<file path="config.mk">
export PLATFORM = ihp-sg13g2
export DESIGN_NAME = simd_sfu_sched_flat
export DESIGN_NICKNAME = d
export VERILOG_FILES = /design/src/rtl/simd_sfu_sched_pkg.sv /design/src/rtl/simd_sfu_sched_if.sv /design/src/rtl/simd_sfu_sched_rr_arbiter.sv /design/src/rtl/simd_sfu_sched.sv /design/src/flat_wrapper.sv
export SDC_FILE = /design/constraint.sdc
export NUM_CORES = 1
export LEC_CHECK = 0
export BUFFER_PORTS_ARGS = -buffer_cell sg13g2_buf_2
export CAP_MARGIN = 20
export CORE_ASPECT_RATIO = 1.75
export CORE_MARGIN = 20
export CORE_UTILIZATION = 59
export CTS_BUF_LIST = sg13g2_buf_4 sg13g2_buf_8 sg13g2_buf_16
export DETAILED_ROUTE_END_ITERATION = 7
export PLACE_DENSITY_LB_ADDON = 0.05
export SLEW_MARGIN = 10
export SYNTH_ARGS = -nofsm -noshare
export SYNTH_HDL_FRONTEND = slang
export SYNTH_SLANG_ARGS = --single-unit
export TNS_END_PERCENT = 50
</file>
<file path="constraint.sdc">
create_clock -name clk -period 4.15 [get_ports clk]
set_clock_uncertainty 0.2 [all_clocks]
set_input_delay 0.415 -clock clk [delete_from_list [all_inputs] [get_ports clk]]
set_output_delay 0.415 -clock clk [all_outputs]
set_load 0.05 [all_outputs]
</file>
<file path="src/rtl/simd_sfu_sched_pkg.sv">
// Shared types and helpers for the SIMD special-function-unit scheduler.
package simd_sfu_sched_pkg;

    typedef enum logic [2:0] {
        IDLE,
        ARB,
        START,
        WAIT,
        RESP,
        ERR
    } sched_state_e;

    localparam logic [1:0] OP_NOP = 2'd0;
    localparam logic [1:0] OP_MAC = 2'd1;
    localparam logic [1:0] OP_EXP = 2'd2;
    localparam logic [1:0] OP_DIV = 2'd3;

    // Index width for n items, never narrower than one bit.
    function automatic int unsigned lane_w(input int unsigned n);
        return (n > 1) ? $clog2(n) : 1;
    endfunction

endpackage

</file>
<file path="src/rtl/simd_sfu_sched_if.sv">
// Lane-side and SFU-side signals of the scheduler; master is the scheduler.
interface simd_sfu_sched_if
    import simd_sfu_sched_pkg::*;
#(
    parameter int unsigned NUM_LANES = 32,
    parameter int unsigned DATA_W    = 32,
    parameter int unsigned OP_W      = 2
);
    localparam int unsigned LANE_W = lane_w(NUM_LANES);

    logic                      cntl__sched__enable;
    logic                      cntl__sched__clear_err;
    logic [NUM_LANES-1:0]      lane__sched__req_valid;
    logic [NUM_LANES*OP_W-1:0] lane__sched__req_op;
    logic [NUM_LANES-1:0]      sched__lane__grant;
    logic [LANE_W-1:0]         sched__sfu__sel;
    logic [OP_W-1:0]           sched__sfu__op;
    logic                      sched__sfu__start;
    logic                      sfu__sched__complete;
    logic [DATA_W-1:0]         sfu__sched__result;
    logic                      sched__lane__rsp_valid;
    logic [LANE_W-1:0]         sched__lane__rsp_lane;
    logic [DATA_W-1:0]         sched__lane__rsp_data;
    logic                      lane__sched__rsp_ready;
    logic                      sched__cntl__idle;
    logic                      sched__cntl__error;

    modport master (
        input  cntl__sched__enable, cntl__sched__clear_err,
               lane__sched__req_valid, lane__sched__req_op,
               sfu__sched__complete, sfu__sched__result, lane__sched__rsp_ready,
        output sched__lane__grant, sched__sfu__sel, sched__sfu__op, sched__sfu__start,
               sched__lane__rsp_valid, sched__lane__rsp_lane, sched__lane__rsp_data,
               sched__cntl__idle, sched__cntl__error
    );

    modport slave (
        output cntl__sched__enable, cntl__sched__clear_err,
               lane__sched__req_valid, lane__sched__req_op,
               sfu__sched__complete, sfu__sched__result, lane__sched__rsp_ready,
        input  sched__lane__grant, sched__sfu__sel, sched__sfu__op, sched__sfu__start,
               sched__lane__rsp_valid, sched__lane__rsp_lane, sched__lane__rsp_data,
               sched__cntl__idle, sched__cntl__error
    );

endinterface

</file>
<file path="src/rtl/simd_sfu_sched_rr_arbiter.sv">
// Combinational round-robin pick: first request at or after the pointer, wrapping.
module simd_rr_arbiter
    import simd_sfu_sched_pkg::*;
#(
    parameter int unsigned N = 32,
    localparam int unsigned IW = lane_w(N)
) (
    input  logic [N-1:0]  i_req,
    input  logic [IW-1:0] i_ptr,
    output logic [IW-1:0] o_idx,
    output logic          o_found
);

    // Index arithmetic wraps naturally because N is a power of two.
    always_comb begin
        o_idx   = '0;
        o_found = 1'b0;
        for (int i = 0; i < int'(N); i++) begin
            if (!o_found && i_req[i_ptr + IW'(i)]) begin
                o_idx   = i_ptr + IW'(i);
                o_found = 1'b1;
            end
        end
    end

endmodule

</file>
<file path="src/rtl/simd_sfu_sched.sv">
// Shares the single SFU among the execution lanes: round-robin grant, start, watchdog wait, response.
module simd_sfu_sched
    import simd_sfu_sched_pkg::*;
#(
    parameter int unsigned NUM_LANES = 32,
    parameter int unsigned DATA_W    = 32,
    parameter int unsigned OP_W      = 2,
    parameter int unsigned TIMEOUT   = 64
) (
    input logic              clk,
    input logic              reset_poweron,
    simd_sfu_sched_if.master bus
);
    localparam int unsigned LANE_W = lane_w(NUM_LANES);
    localparam int unsigned WDOG_W = lane_w(TIMEOUT);

    sched_state_e         r_state,     w_state_nxt;
    logic [LANE_W-1:0]    r_ptr,       w_ptr_nxt;
    logic [LANE_W-1:0]    r_win,       w_win_nxt;
    logic [OP_W-1:0]      r_op,        w_op_nxt;
    logic [NUM_LANES-1:0] r_grant,     w_grant_nxt;
    logic                 r_start,     w_start_nxt;
    logic [WDOG_W-1:0]    r_wdog,      w_wdog_nxt;
    logic                 r_rsp_valid, w_rsp_valid_nxt;
    logic [DATA_W-1:0]    r_rsp_data,  w_rsp_data_nxt;
    logic                 r_idle,      w_idle_nxt;
    logic                 r_error,     w_error_nxt;

    logic [LANE_W-1:0]    w_arb_idx;
    logic                 w_arb_found;
    logic [OP_W-1:0]      w_arb_op;

    simd_rr_arbiter #(.N(NUM_LANES)) u_arb (
        .i_req   (bus.lane__sched__req_valid),
        .i_ptr   (r_ptr),
        .o_idx   (w_arb_idx),
        .o_found (w_arb_found)
    );

    assign w_arb_op = bus.lane__sched__req_op[w_arb_idx * OP_W +: OP_W];

    always_ff @(posedge clk or posedge reset_poweron) begin
        if (reset_poweron) begin
            r_state     <= IDLE;
            r_ptr       <= '0;
            r_win       <= '0;
            r_op        <= '0;
            r_grant     <= '0;
            r_start     <= 1'b0;
            r_wdog      <= '0;
            r_rsp_valid <= 1'b0;
            r_rsp_data  <= '0;
            r_idle      <= 1'b1;
            r_error     <= 1'b0;
        end else begin
            r_state     <= w_state_nxt;
            r_ptr       <= w_ptr_nxt;
            r_win       <= w_win_nxt;
            r_op        <= w_op_nxt;
            r_grant     <= w_grant_nxt;
            r_start     <= w_start_nxt;
            r_wdog      <= w_wdog_nxt;
            r_rsp_valid <= w_rsp_valid_nxt;
            r_rsp_data  <= w_rsp_data_nxt;
            r_idle      <= w_idle_nxt;
            r_error     <= w_error_nxt;
        end
    end

    // Winner is latched on the IDLE->ARB edge so grant/sel/op are visible throughout ARB.
    always_comb begin
        w_state_nxt     = r_state;
        w_ptr_nxt       = r_ptr;
        w_win_nxt       = r_win;
        w_op_nxt        = r_op;
        w_grant_nxt     = r_grant;
        w_start_nxt     = 1'b0;
        w_wdog_nxt      = r_wdog;
        w_rsp_valid_nxt = r_rsp_valid;
        w_rsp_data_nxt  = r_rsp_data;
        w_idle_nxt      = r_idle;
        w_error_nxt     = r_error;

        case (r_state)
            IDLE: begin
                if (bus.cntl__sched__enable && w_arb_found) begin
                    w_state_nxt = ARB;
                    w_win_nxt   = w_arb_idx;
                    w_op_nxt    = w_arb_op;
                    w_grant_nxt = NUM_LANES'(1) << w_arb_idx;
                    w_idle_nxt  = 1'b0;
                end
            end
            ARB: begin
                if (r_op == OP_W'(OP_NOP)) begin
                    w_state_nxt     = RESP;
                    w_rsp_valid_nxt = 1'b1;
                    w_rsp_data_nxt  = '0;
                end else begin
                    w_state_nxt = START;
                    w_start_nxt = 1'b1;
                    w_wdog_nxt  = '0;
                end
            end
            START: begin
                w_state_nxt = WAIT;
            end
            WAIT: begin
                // Completion takes priority over the watchdog limit.
                if (bus.sfu__sched__complete) begin
                    w_state_nxt     = RESP;
                    w_rsp_valid_nxt = 1'b1;
                    w_rsp_data_nxt  = bus.sfu__sched__result;
                end else if (r_wdog == WDOG_W'(TIMEOUT - 1)) begin
                    w_state_nxt = ERR;
                    w_error_nxt = 1'b1;
                    w_grant_nxt = '0;
                end else begin
                    w_wdog_nxt = r_wdog + WDOG_W'(1);
                end
            end
            RESP: begin
                if (bus.lane__sched__rsp_ready) begin
                    w_state_nxt     = IDLE;
                    w_rsp_valid_nxt = 1'b0;
                    w_grant_nxt     = '0;
                    w_ptr_nxt       = r_win + LANE_W'(1);
                    w_idle_nxt      = 1'b1;
                end
            end
            ERR: begin
                if (bus.cntl__sched__clear_err) begin
                    w_state_nxt = IDLE;
                    w_error_nxt = 1'b0;
                    w_idle_nxt  = 1'b1;
                end
            end
            default: begin
                w_state_nxt = IDLE;
                w_grant_nxt = '0;
                w_idle_nxt  = 1'b1;
                w_error_nxt = 1'b0;
            end
        endcase
    end

    assign bus.sched__lane__grant     = r_grant;
    assign bus.sched__sfu__sel        = r_win;
    assign bus.sched__sfu__op         = r_op;
    assign bus.sched__sfu__start      = r_start;
    assign bus.sched__lane__rsp_valid = r_rsp_valid;
    assign bus.sched__lane__rsp_lane  = r_win;
    assign bus.sched__lane__rsp_data  = r_rsp_data;
    assign bus.sched__cntl__idle      = r_idle;
    assign bus.sched__cntl__error     = r_error;

endmodule
</file>
<file path="src/flat_wrapper.sv">
// flat-port wrapper written by rule: the top's interface ports become plain ports
module simd_sfu_sched_flat import simd_sfu_sched_pkg::*;
#(
    parameter int unsigned NUM_LANES = 32,
    parameter int unsigned DATA_W    = 32,
    parameter int unsigned OP_W      = 2,
    parameter int unsigned TIMEOUT   = 64
)
  (clk, reset_poweron, bus_cntl__sched__enable, bus_cntl__sched__clear_err, bus_lane__sched__req_valid, bus_lane__sched__req_op, bus_sfu__sched__complete, bus_sfu__sched__result, bus_lane__sched__rsp_ready, bus_sched__lane__grant, bus_sched__sfu__sel, bus_sched__sfu__op, bus_sched__sfu__start, bus_sched__lane__rsp_valid, bus_sched__lane__rsp_lane, bus_sched__lane__rsp_data, bus_sched__cntl__idle, bus_sched__cntl__error);
  simd_sfu_sched_if #(.NUM_LANES(NUM_LANES), .DATA_W(DATA_W), .OP_W(OP_W)) bus_i ();
  input logic clk;
  input logic reset_poweron;
  input wire logic [$bits(bus_i.cntl__sched__enable)-1:0] bus_cntl__sched__enable;
  input wire logic [$bits(bus_i.cntl__sched__clear_err)-1:0] bus_cntl__sched__clear_err;
  input wire logic [$bits(bus_i.lane__sched__req_valid)-1:0] bus_lane__sched__req_valid;
  input wire logic [$bits(bus_i.lane__sched__req_op)-1:0] bus_lane__sched__req_op;
  input wire logic [$bits(bus_i.sfu__sched__complete)-1:0] bus_sfu__sched__complete;
  input wire logic [$bits(bus_i.sfu__sched__result)-1:0] bus_sfu__sched__result;
  input wire logic [$bits(bus_i.lane__sched__rsp_ready)-1:0] bus_lane__sched__rsp_ready;
  output wire logic [$bits(bus_i.sched__lane__grant)-1:0] bus_sched__lane__grant;
  output wire logic [$bits(bus_i.sched__sfu__sel)-1:0] bus_sched__sfu__sel;
  output wire logic [$bits(bus_i.sched__sfu__op)-1:0] bus_sched__sfu__op;
  output wire logic [$bits(bus_i.sched__sfu__start)-1:0] bus_sched__sfu__start;
  output wire logic [$bits(bus_i.sched__lane__rsp_valid)-1:0] bus_sched__lane__rsp_valid;
  output wire logic [$bits(bus_i.sched__lane__rsp_lane)-1:0] bus_sched__lane__rsp_lane;
  output wire logic [$bits(bus_i.sched__lane__rsp_data)-1:0] bus_sched__lane__rsp_data;
  output wire logic [$bits(bus_i.sched__cntl__idle)-1:0] bus_sched__cntl__idle;
  output wire logic [$bits(bus_i.sched__cntl__error)-1:0] bus_sched__cntl__error;
  assign bus_i.cntl__sched__enable = bus_cntl__sched__enable;
  assign bus_i.cntl__sched__clear_err = bus_cntl__sched__clear_err;
  assign bus_i.lane__sched__req_valid = bus_lane__sched__req_valid;
  assign bus_i.lane__sched__req_op = bus_lane__sched__req_op;
  assign bus_i.sfu__sched__complete = bus_sfu__sched__complete;
  assign bus_i.sfu__sched__result = bus_sfu__sched__result;
  assign bus_i.lane__sched__rsp_ready = bus_lane__sched__rsp_ready;
  assign bus_sched__lane__grant = bus_i.sched__lane__grant;
  assign bus_sched__sfu__sel = bus_i.sched__sfu__sel;
  assign bus_sched__sfu__op = bus_i.sched__sfu__op;
  assign bus_sched__sfu__start = bus_i.sched__sfu__start;
  assign bus_sched__lane__rsp_valid = bus_i.sched__lane__rsp_valid;
  assign bus_sched__lane__rsp_lane = bus_i.sched__lane__rsp_lane;
  assign bus_sched__lane__rsp_data = bus_i.sched__lane__rsp_data;
  assign bus_sched__cntl__idle = bus_i.sched__cntl__idle;
  assign bus_sched__cntl__error = bus_i.sched__cntl__error;
  simd_sfu_sched #(.NUM_LANES(NUM_LANES), .DATA_W(DATA_W), .OP_W(OP_W), .TIMEOUT(TIMEOUT)) u_core (.clk(clk), .reset_poweron(reset_poweron), .bus(bus_i));
endmodule
</file>
==> results.py, run 1 <==
metrics = {
    "timing": {
        "fin_tns_setup_ns": 0,
        "drv_fanout": 1,
        "finalSetupViolCount": 0,
        "relSlewSlack_pct": 78.0,
        "drv_slew": 0,
        "fin_crit_ns": 3.99,
        "fin_crit_sh_pct": 96.2,
        "worst-slew-pin-transition_ns": 0.552,
        "fmax_mhz": 251,
        "hold_viol_final": 0,
    },
    "cts": {
        "cts.htree.levels": 4,
        "path_clk_slew_ns": 0.03,
        "cts_tree": "done",
        "ctsLongestPathBuffers": 2,
        "clock_latency_ns": 0.30,
        "cts_sinks": 89,
        "cts_resized": 0,
        "numCtsBuffers": 17,
        "cts_root_buffer": "buf_8",
    },
    "finish": {
        "fin_util_pct": 68.4,
        "final_cells": 1453,
        "antenna_cells": 0,
        "nets": 1582,
        "drive_gt1_share_pct": 18.4,
        "syn2layout_area_growth_pct": 13.5,
        "fill_cells": 1558,
        "finish.instance_area_sq_um": 20500,
    },
    "logic_synthesis": {
        "synthFlopType": "dfrbpq_1",
        "postSynthAreaPerCell_sq_um": 15.1,
        "syn-cell-area_sq_um": 18000,
        "synth_cells": 1194,
        "ys_seq_elements": 89,
        "synth_warnings": 1,
        "synth_fp_nets": 1328,
        "synth.distinct_cells": 38,
        "seq_area_frac_synth_pct": 24.2,
    },
    "die": {
        "core_area_sq_um": 29900,
        "pin_count": 214,
        "taps": 0,
        "initial_core_util_pct": 60.3,
        "dieWidth_microns": 172,
        "fp.dieH_microns": 271,
        "die_area_sq_um": 46700,
        "num_rows": 60,
    },
    "setup_path": {
        "start_kind": "flip-flop",
        "critical_path_class": "reg2reg",
        "crit_family": "buffers and inverters",
        "max_stage_delay_ns": 0.33,
        "cp.required_ns": 4.13,
        "endpoint_kind": "flip-flop",
        "path_max_fanout": 8,
        "arrival_ns": 3.97,
        "timing.critical_path.buf_inv": 7,
        "slowest_stage": "mux4_1",
        "crit_chain": "buf_8 > buf_2 > buf_2 > buf_1 > mux4_1 > inv_1 > a21oi_1 > a221oi_1 > and4_1 > nand4_1 > buf_2 > nor3_2 > nand4_1 > nand2_1 > a221oi_1 > buf_1 > mux4_1 > mux2_1 > mux4_1 > mux2_1",
    },
    "drt": {
        "routedWlPerCell_microns": 35.1,
        "drtPass1Iterations": 5,
        "vias": 10700,
        "drc": 0,
        "ant_nets": 0,
        "dr.first_iter.drc_count": 951,
        "vias_per_cell": 7.36,
        "drt_wl_total_mm": 50.9,
    },
    "global_routing": {
        "grt_usage_pct": 14.2,
        "grt_pass1_wl_mm": 72.8,
        "antenna_found_initial": 0,
        "grt_pass1_vias": 9760,
        "grt_overflow": 0,
        "grt_max_degree": 17,
    },
    "job": {
        "maxCapViolations": 0,
    },
    "place": {
        "hpwl_mm": 43.4,
        "io_buffers": 213,
        "gp_congestion": 0.571,
        "dp_cells": 1424,
        "place_area_sq_um": 19600,
    },
    "run_status": {
        "status": "complete, but fails checks",
        "violations": "max-fanout violations",
    },
    "hold_path": {
        "hp-class": "reg2reg",
    },
}
-- metal layers --
layer	global-route usage (%)	wire, microns	share of wire, %
Metal2	37.6	25300	50
Metal3	16.8	18200	36
Metal4	4.93	7390	15
Metal5	0	7	0.014
-- layout make-up --
class / instances / area, sq um / area share, %
sequential: 89 / 4360 / 21.3
inverter: 58 / 323 / 1.58
timing repair buffer: 360 / 3130 / 15.3
multi-input combinational: 922 / 11900 / 58.0
clock buffer: 17 / 749 / 3.66
clock inverter: 7 / 38.1 / 0.186
-- tightest hold or removal path, delay by kind of cell, from the launching register on --
| kind | cells | cell delay, ns |
|---|---|---|
| flops | 1 | 0.18 |
| simple gates | 1 | 0.04 |
| compound gates | 1 | 0.04 |
-- cells in the final DEF (no fill, tap or decap), drive strengths merged, types with 14 or more instances in the layout --
master  Yosys  final
buf       125    377
nand2     173    173
o21ai     114    114
dfrbpq     89     89
mux2       86     86
mux4       84     84
nor2       70     70
inv        58     65
a21oi      55     55
nand3      47     47
nor2b      31     31
and2       30     30
xnor2      26     26
a22oi      26     26
nand4      24     24
nor3       23     23
nand2b     22     22
a221oi     20     20
a21o       16     16
nor4       15     15
or2        14     14
-- final timing paths --
check	depth (start not counted)	endpoint	slack (ns)	from
max	20	u_core.bus.sched__sfu__op[1]$_DFFE_PP0P_	0.16	u_core.r_ptr[1]$_DFFE_PP0P_
min	2	u_core.bus.sched__lane__grant[24]$_DFFE_PP0P_	0.08	u_core.bus.sched__lane__grant[24]$_DFFE_PP0P_
max reg2reg	20	u_core.bus.sched__sfu__op[1]$_DFFE_PP0P_	0.16	u_core.r_ptr[1]$_DFFE_PP0P_
min reg2reg	2	u_core.bus.sched__lane__grant[24]$_DFFE_PP0P_	0.08	u_core.bus.sched__lane__grant[24]$_DFFE_PP0P_
max in group asynchronous	6	u_core.bus.sched__lane__rsp_data[20]$_DFFE_PP0P_	2.66	reset_poweron
min in group asynchronous	2	u_core.bus.sched__lane__rsp_valid$_DFFE_PP0P_	0.21	reset_poweron
-- sequential cells by signal, indices dropped and copies added, names as in the netlist --
name	flops
u_core.bus.sched__cntl__error	1
u_core.bus.sched__cntl__idle	1
u_core.bus.sched__lane__grant	32
u_core.bus.sched__lane__rsp_data	32
u_core.bus.sched__lane__rsp_lane	5
u_core.bus.sched__lane__rsp_valid	1
u_core.bus.sched__sfu__op	2
u_core.bus.sched__sfu__start	1
u_core.r_ptr	5
u_core.r_state	3
u_core.r_wdog	6
-- synthesized netlist by cell type, types with 13 or more instances --
library cell,count,area (sq um)
or2_1,14,127
nor2_1,67,486
nand3_1,47,426
mux4_1,84,3200
buf_1,75,544
a22oi_1,26,282
o21ai_1,114,1030
buf_2,17,154
and2_1,30,272
inv_1,56,305
a21o_1,16,203
nor3_1,20,181
dfrbpq_1,89,4360
and4_1,13,189
nand2_1,172,1250
nor2b_1,30,272
buf_4,16,232
nand2b_1,22,200
mux2_1,86,1560
nand4_1,24,261
a21oi_1,55,499
a221oi_1,20,290
xnor2_1,26,377
-- logic make-up after synthesis --
family,count (synthesis),share of synthesized area [%]
AO/OA/AOI/OAI,231,12.8
XOR/XNOR,33,2.65
buffers and inverters,183,10.0
flip-flops,89,24.2
multiplexers,170,26.4
AND/OR/NAND/NOR,488,24.0
-- per-stage QoR --
step / hold WS (ns) / setup slack [ns]
final: 0.0818 / 0.158
after global routing: 0.0635 / -0.00784
after CTS: 0.0631 / 0.225
after detailed placement: 0.0746 / 0.246
after global placement: 0.0705 / 0.310
after floorplan: 0.0716 / 0.898
-- repair_timing --
item	4_1_cts	5_1_grt
setup endpoints to repair	0	8
hold buffers	0	0
setup buffers	0	5
Power of run 1 is not shown: default switching activity piles up to over one toggle a cycle in this logic, so the estimate is an artifact.
==> run 2, diff against run 1 <==
--- a/config.mk
+++ b/config.mk
@@ -7,9 +7,11 @@
 export LEC_CHECK = 0
 export BUFFER_PORTS_ARGS = -buffer_cell sg13g2_buf_2
 export CAP_MARGIN = 20
+export CELL_PAD_IN_SITES_DETAIL_PLACEMENT = 0
+export CELL_PAD_IN_SITES_GLOBAL_PLACEMENT = 1
 export CORE_ASPECT_RATIO = 1.75
 export CORE_MARGIN = 20
-export CORE_UTILIZATION = 59
+export CORE_UTILIZATION = 46
 export CTS_BUF_LIST = sg13g2_buf_4 sg13g2_buf_8 sg13g2_buf_16
 export DETAILED_ROUTE_END_ITERATION = 7
 export PLACE_DENSITY_LB_ADDON = 0.05
==> results.py, run 2 (synthesized netlist as in run 1, its figures left out) <==
metrics = {
    "global_routing": {
        "grt_max_degree": 17,
        "grt_pass1_wl_mm": 79.4,
        "grt_overflow": 0,
        "antenna_found_initial": 0,
        "grt_usage_pct": 12.7,
        "grt_pass1_vias": 10100,
    },
    "setup_path": {
        "r2r_cells": 20,
        "endpoint_kind": "flip-flop",
        "crit_chain": "buf_2 > buf_4 > buf_8 > mux2_1 > mux2_1 > buf_1 > mux4_1 > mux2_1 > nor3_1 > nand3_1 > nor4_1 > nor2_1 > nand3_1 > a221oi_1 > buf_8 > buf_1 > mux4_1 > mux2_1 > mux4_1 > mux2_1",
        "cp.depth": 20,
        "ff2ff_setup_slack_ns": 0.19,
        "max_stage_delay_ns": 0.30,
        "start_kind": "flip-flop",
        "startpoint": "u_core.r_ptr[1]$_DFFE_PP0P_",
        "timing.critical_path.buf_inv": 6,
        "critical_path_class": "reg2reg",
        "slowest_stage": "nor3_1",
        "critPathCapture": "u_core.bus.sched__sfu__op[1]$_DFFE_PP0P_",
        "path_max_fanout": 8,
        "worst_r2r_endpoint": "u_core.bus.sched__sfu__op[1]$_DFFE_PP0P_",
        "arrival_ns": 3.94,
        "rr_startpoint": "u_core.r_ptr[1]$_DFFE_PP0P_",
        "crit_family": "multiplexers",
        "cp.required_ns": 4.13,
        "cpMostUsedCell": "mux2_1",
    },
    "drt": {
        "drt_wl_total_mm": 55.2,
        "drtPass1Iterations": 5,
        "ant_nets": 0,
        "dr.first_iter.drc_count": 982,
        "routedWlPerCell_microns": 37.6,
        "vias": 10700,
        "vias_per_cell": 7.25,
        "drc": 0,
    },
    "place": {
        "io_buffers": 213,
        "gp_congestion": 0.605,
        "hpwl_mm": 47.3,
    },
    "finish": {
        "multiInputGateArea_sq_um": 11900,
        "nets": 1598,
        "register_area_sq_um": 4360,
        "layout_common_cells": "buf_2 (235), nand2_1 (172), buf_1 (127), o21ai_1 (114), dfrbpq_1 (89)",
        "syn2layout_area_growth_pct": 14.7,
        "fill_cells": 2277,
        "antenna_cells": 0,
        "final_common_cell": "buf_2",
        "drive_gt1_share_pct": 19.4,
    },
    "timing": {
        "drv_fanout": 1,
        "rsz0062_at_grt": "yes",
        "fin_crit_ns": 3.96,
        "fmax_mhz": 253,
        "drv_slew": 0,
        "finalSetupViolCount": 0,
        "holdWs_ns": 0.0802,
        "relSlewSlack_pct": 79.7,
        "hold_viol_final": 0,
        "worst-slew-pin-transition_ns": 0.508,
        "fin_crit_sh_pct": 95.4,
    },
    "cts": {
        "cts_sinks": 89,
        "clock_latency_ns": 0.30,
        "path_clk_slew_ns": 0.03,
        "cts.htree.levels": 4,
        "numCtsBuffers": 17,
        "cts_root_buffer": "buf_8",
        "cts_tree": "done",
        "hold_buffers": 0,
        "ctsLongestPathBuffers": 2,
    },
    "die": {
        "initial_core_util_pct": 47.0,
        "fp.dieH_microns": 302,
        "num_rows": 68,
        "taps": 0,
        "dieWidth_microns": 190,
        "pin_count": 214,
        "die_area_sq_um": 57300,
        "core_area_sq_um": 38400,
    },
    "job": {
        "maxCapViolations": 0,
    },
    "hold_path": {
        "hp-class": "in2reg",
    },
    "run_status": {
        "status": "complete, but fails checks",
        "violations": "max-fanout violations",
    },
}
==> run 2: cell types whose count changed in the layout (fill, tap and decap cells not counted), sizes merged <==
cell,delta
buf,+16
==> run 2: layout make-up <==
type	instances	share of cell area (%)
Clock buffer	17	3.62
Inverter	58	1.56
Clock inverter	7	0.184
Timing Repair Buffer	376	16.1
Sequential cell	89	21.1
Multi-Input combinational cell	922	57.5
==> run 2: metal layers <==
| metal | up-vias | global-route usage (%) | routed length [microns] |
|---|---|---|---|
| Metal1 | 4987 | - | - |
| Metal4 | 2 | 4.16 | 7720 |
| Metal2 | 5069 | 33.6 | 27200 |
| Metal5 | - | 0 | 2 |
| Metal3 | 596 | 15.6 | 20300 |
==> run 2: metrics by stage <==
stage               worst slack (ns)  instances  utilization (%)  setup TNS [ns]  instance area, sq um
CTS                            0.154       1460             53.7               0                 20600
floorplan                      0.898       1194                -               0                 18000
detailed placement             0.165       1436             51.6               0                 19800
finish                         0.191       1469             54.0               0                 20700
global route                -0.00284       1469             54.0        -0.00284                 20700
global placement               0.143       1435             51.6               0                 19800
==> run 2: timing repair <==
| item | in CTS | in global routing |
|---|---|---|
| setup buffers | 0 | 9 |
| endpoints found under the setup margin | 0 | 10 |
| resized for setup | 0 | 3 |
==> run 2: worst min path at each step <==
stage | from | endpoint | cells past startpoint
final | bus_sfu__sched__result[29] | u_core.bus.sched__lane__rsp_data[29]$_DFFE_PP0P_ | 3
after global routing | bus_sfu__sched__result[13] | u_core.bus.sched__lane__rsp_data[13]$_DFFE_PP0P_ | 3
after CTS | bus_sfu__sched__result[6] | u_core.bus.sched__lane__rsp_data[6]$_DFFE_PP0P_ | 3
after detailed placement | u_core.bus.sched__lane__grant[8]$_DFFE_PP0P_ | u_core.bus.sched__lane__grant[8]$_DFFE_PP0P_ | 2
after global placement | u_core.bus.sched__lane__rsp_data[1]$_DFFE_PP0P_ | u_core.bus.sched__lane__rsp_data[1]$_DFFE_PP0P_ | 2
after floorplan | u_core.r_wdog[5]$_DFFE_PP0P_ | u_core.r_wdog[5]$_DFFE_PP0P_ | 2
==> run 2: worst min-delay path, delay by kind of cell <==
kind	cells	cell delay (ns)
buf+inv	1	0.06
compound gates	1	0.05
simple gates	1	0.03
Power of run 2 is left out for the same reason.
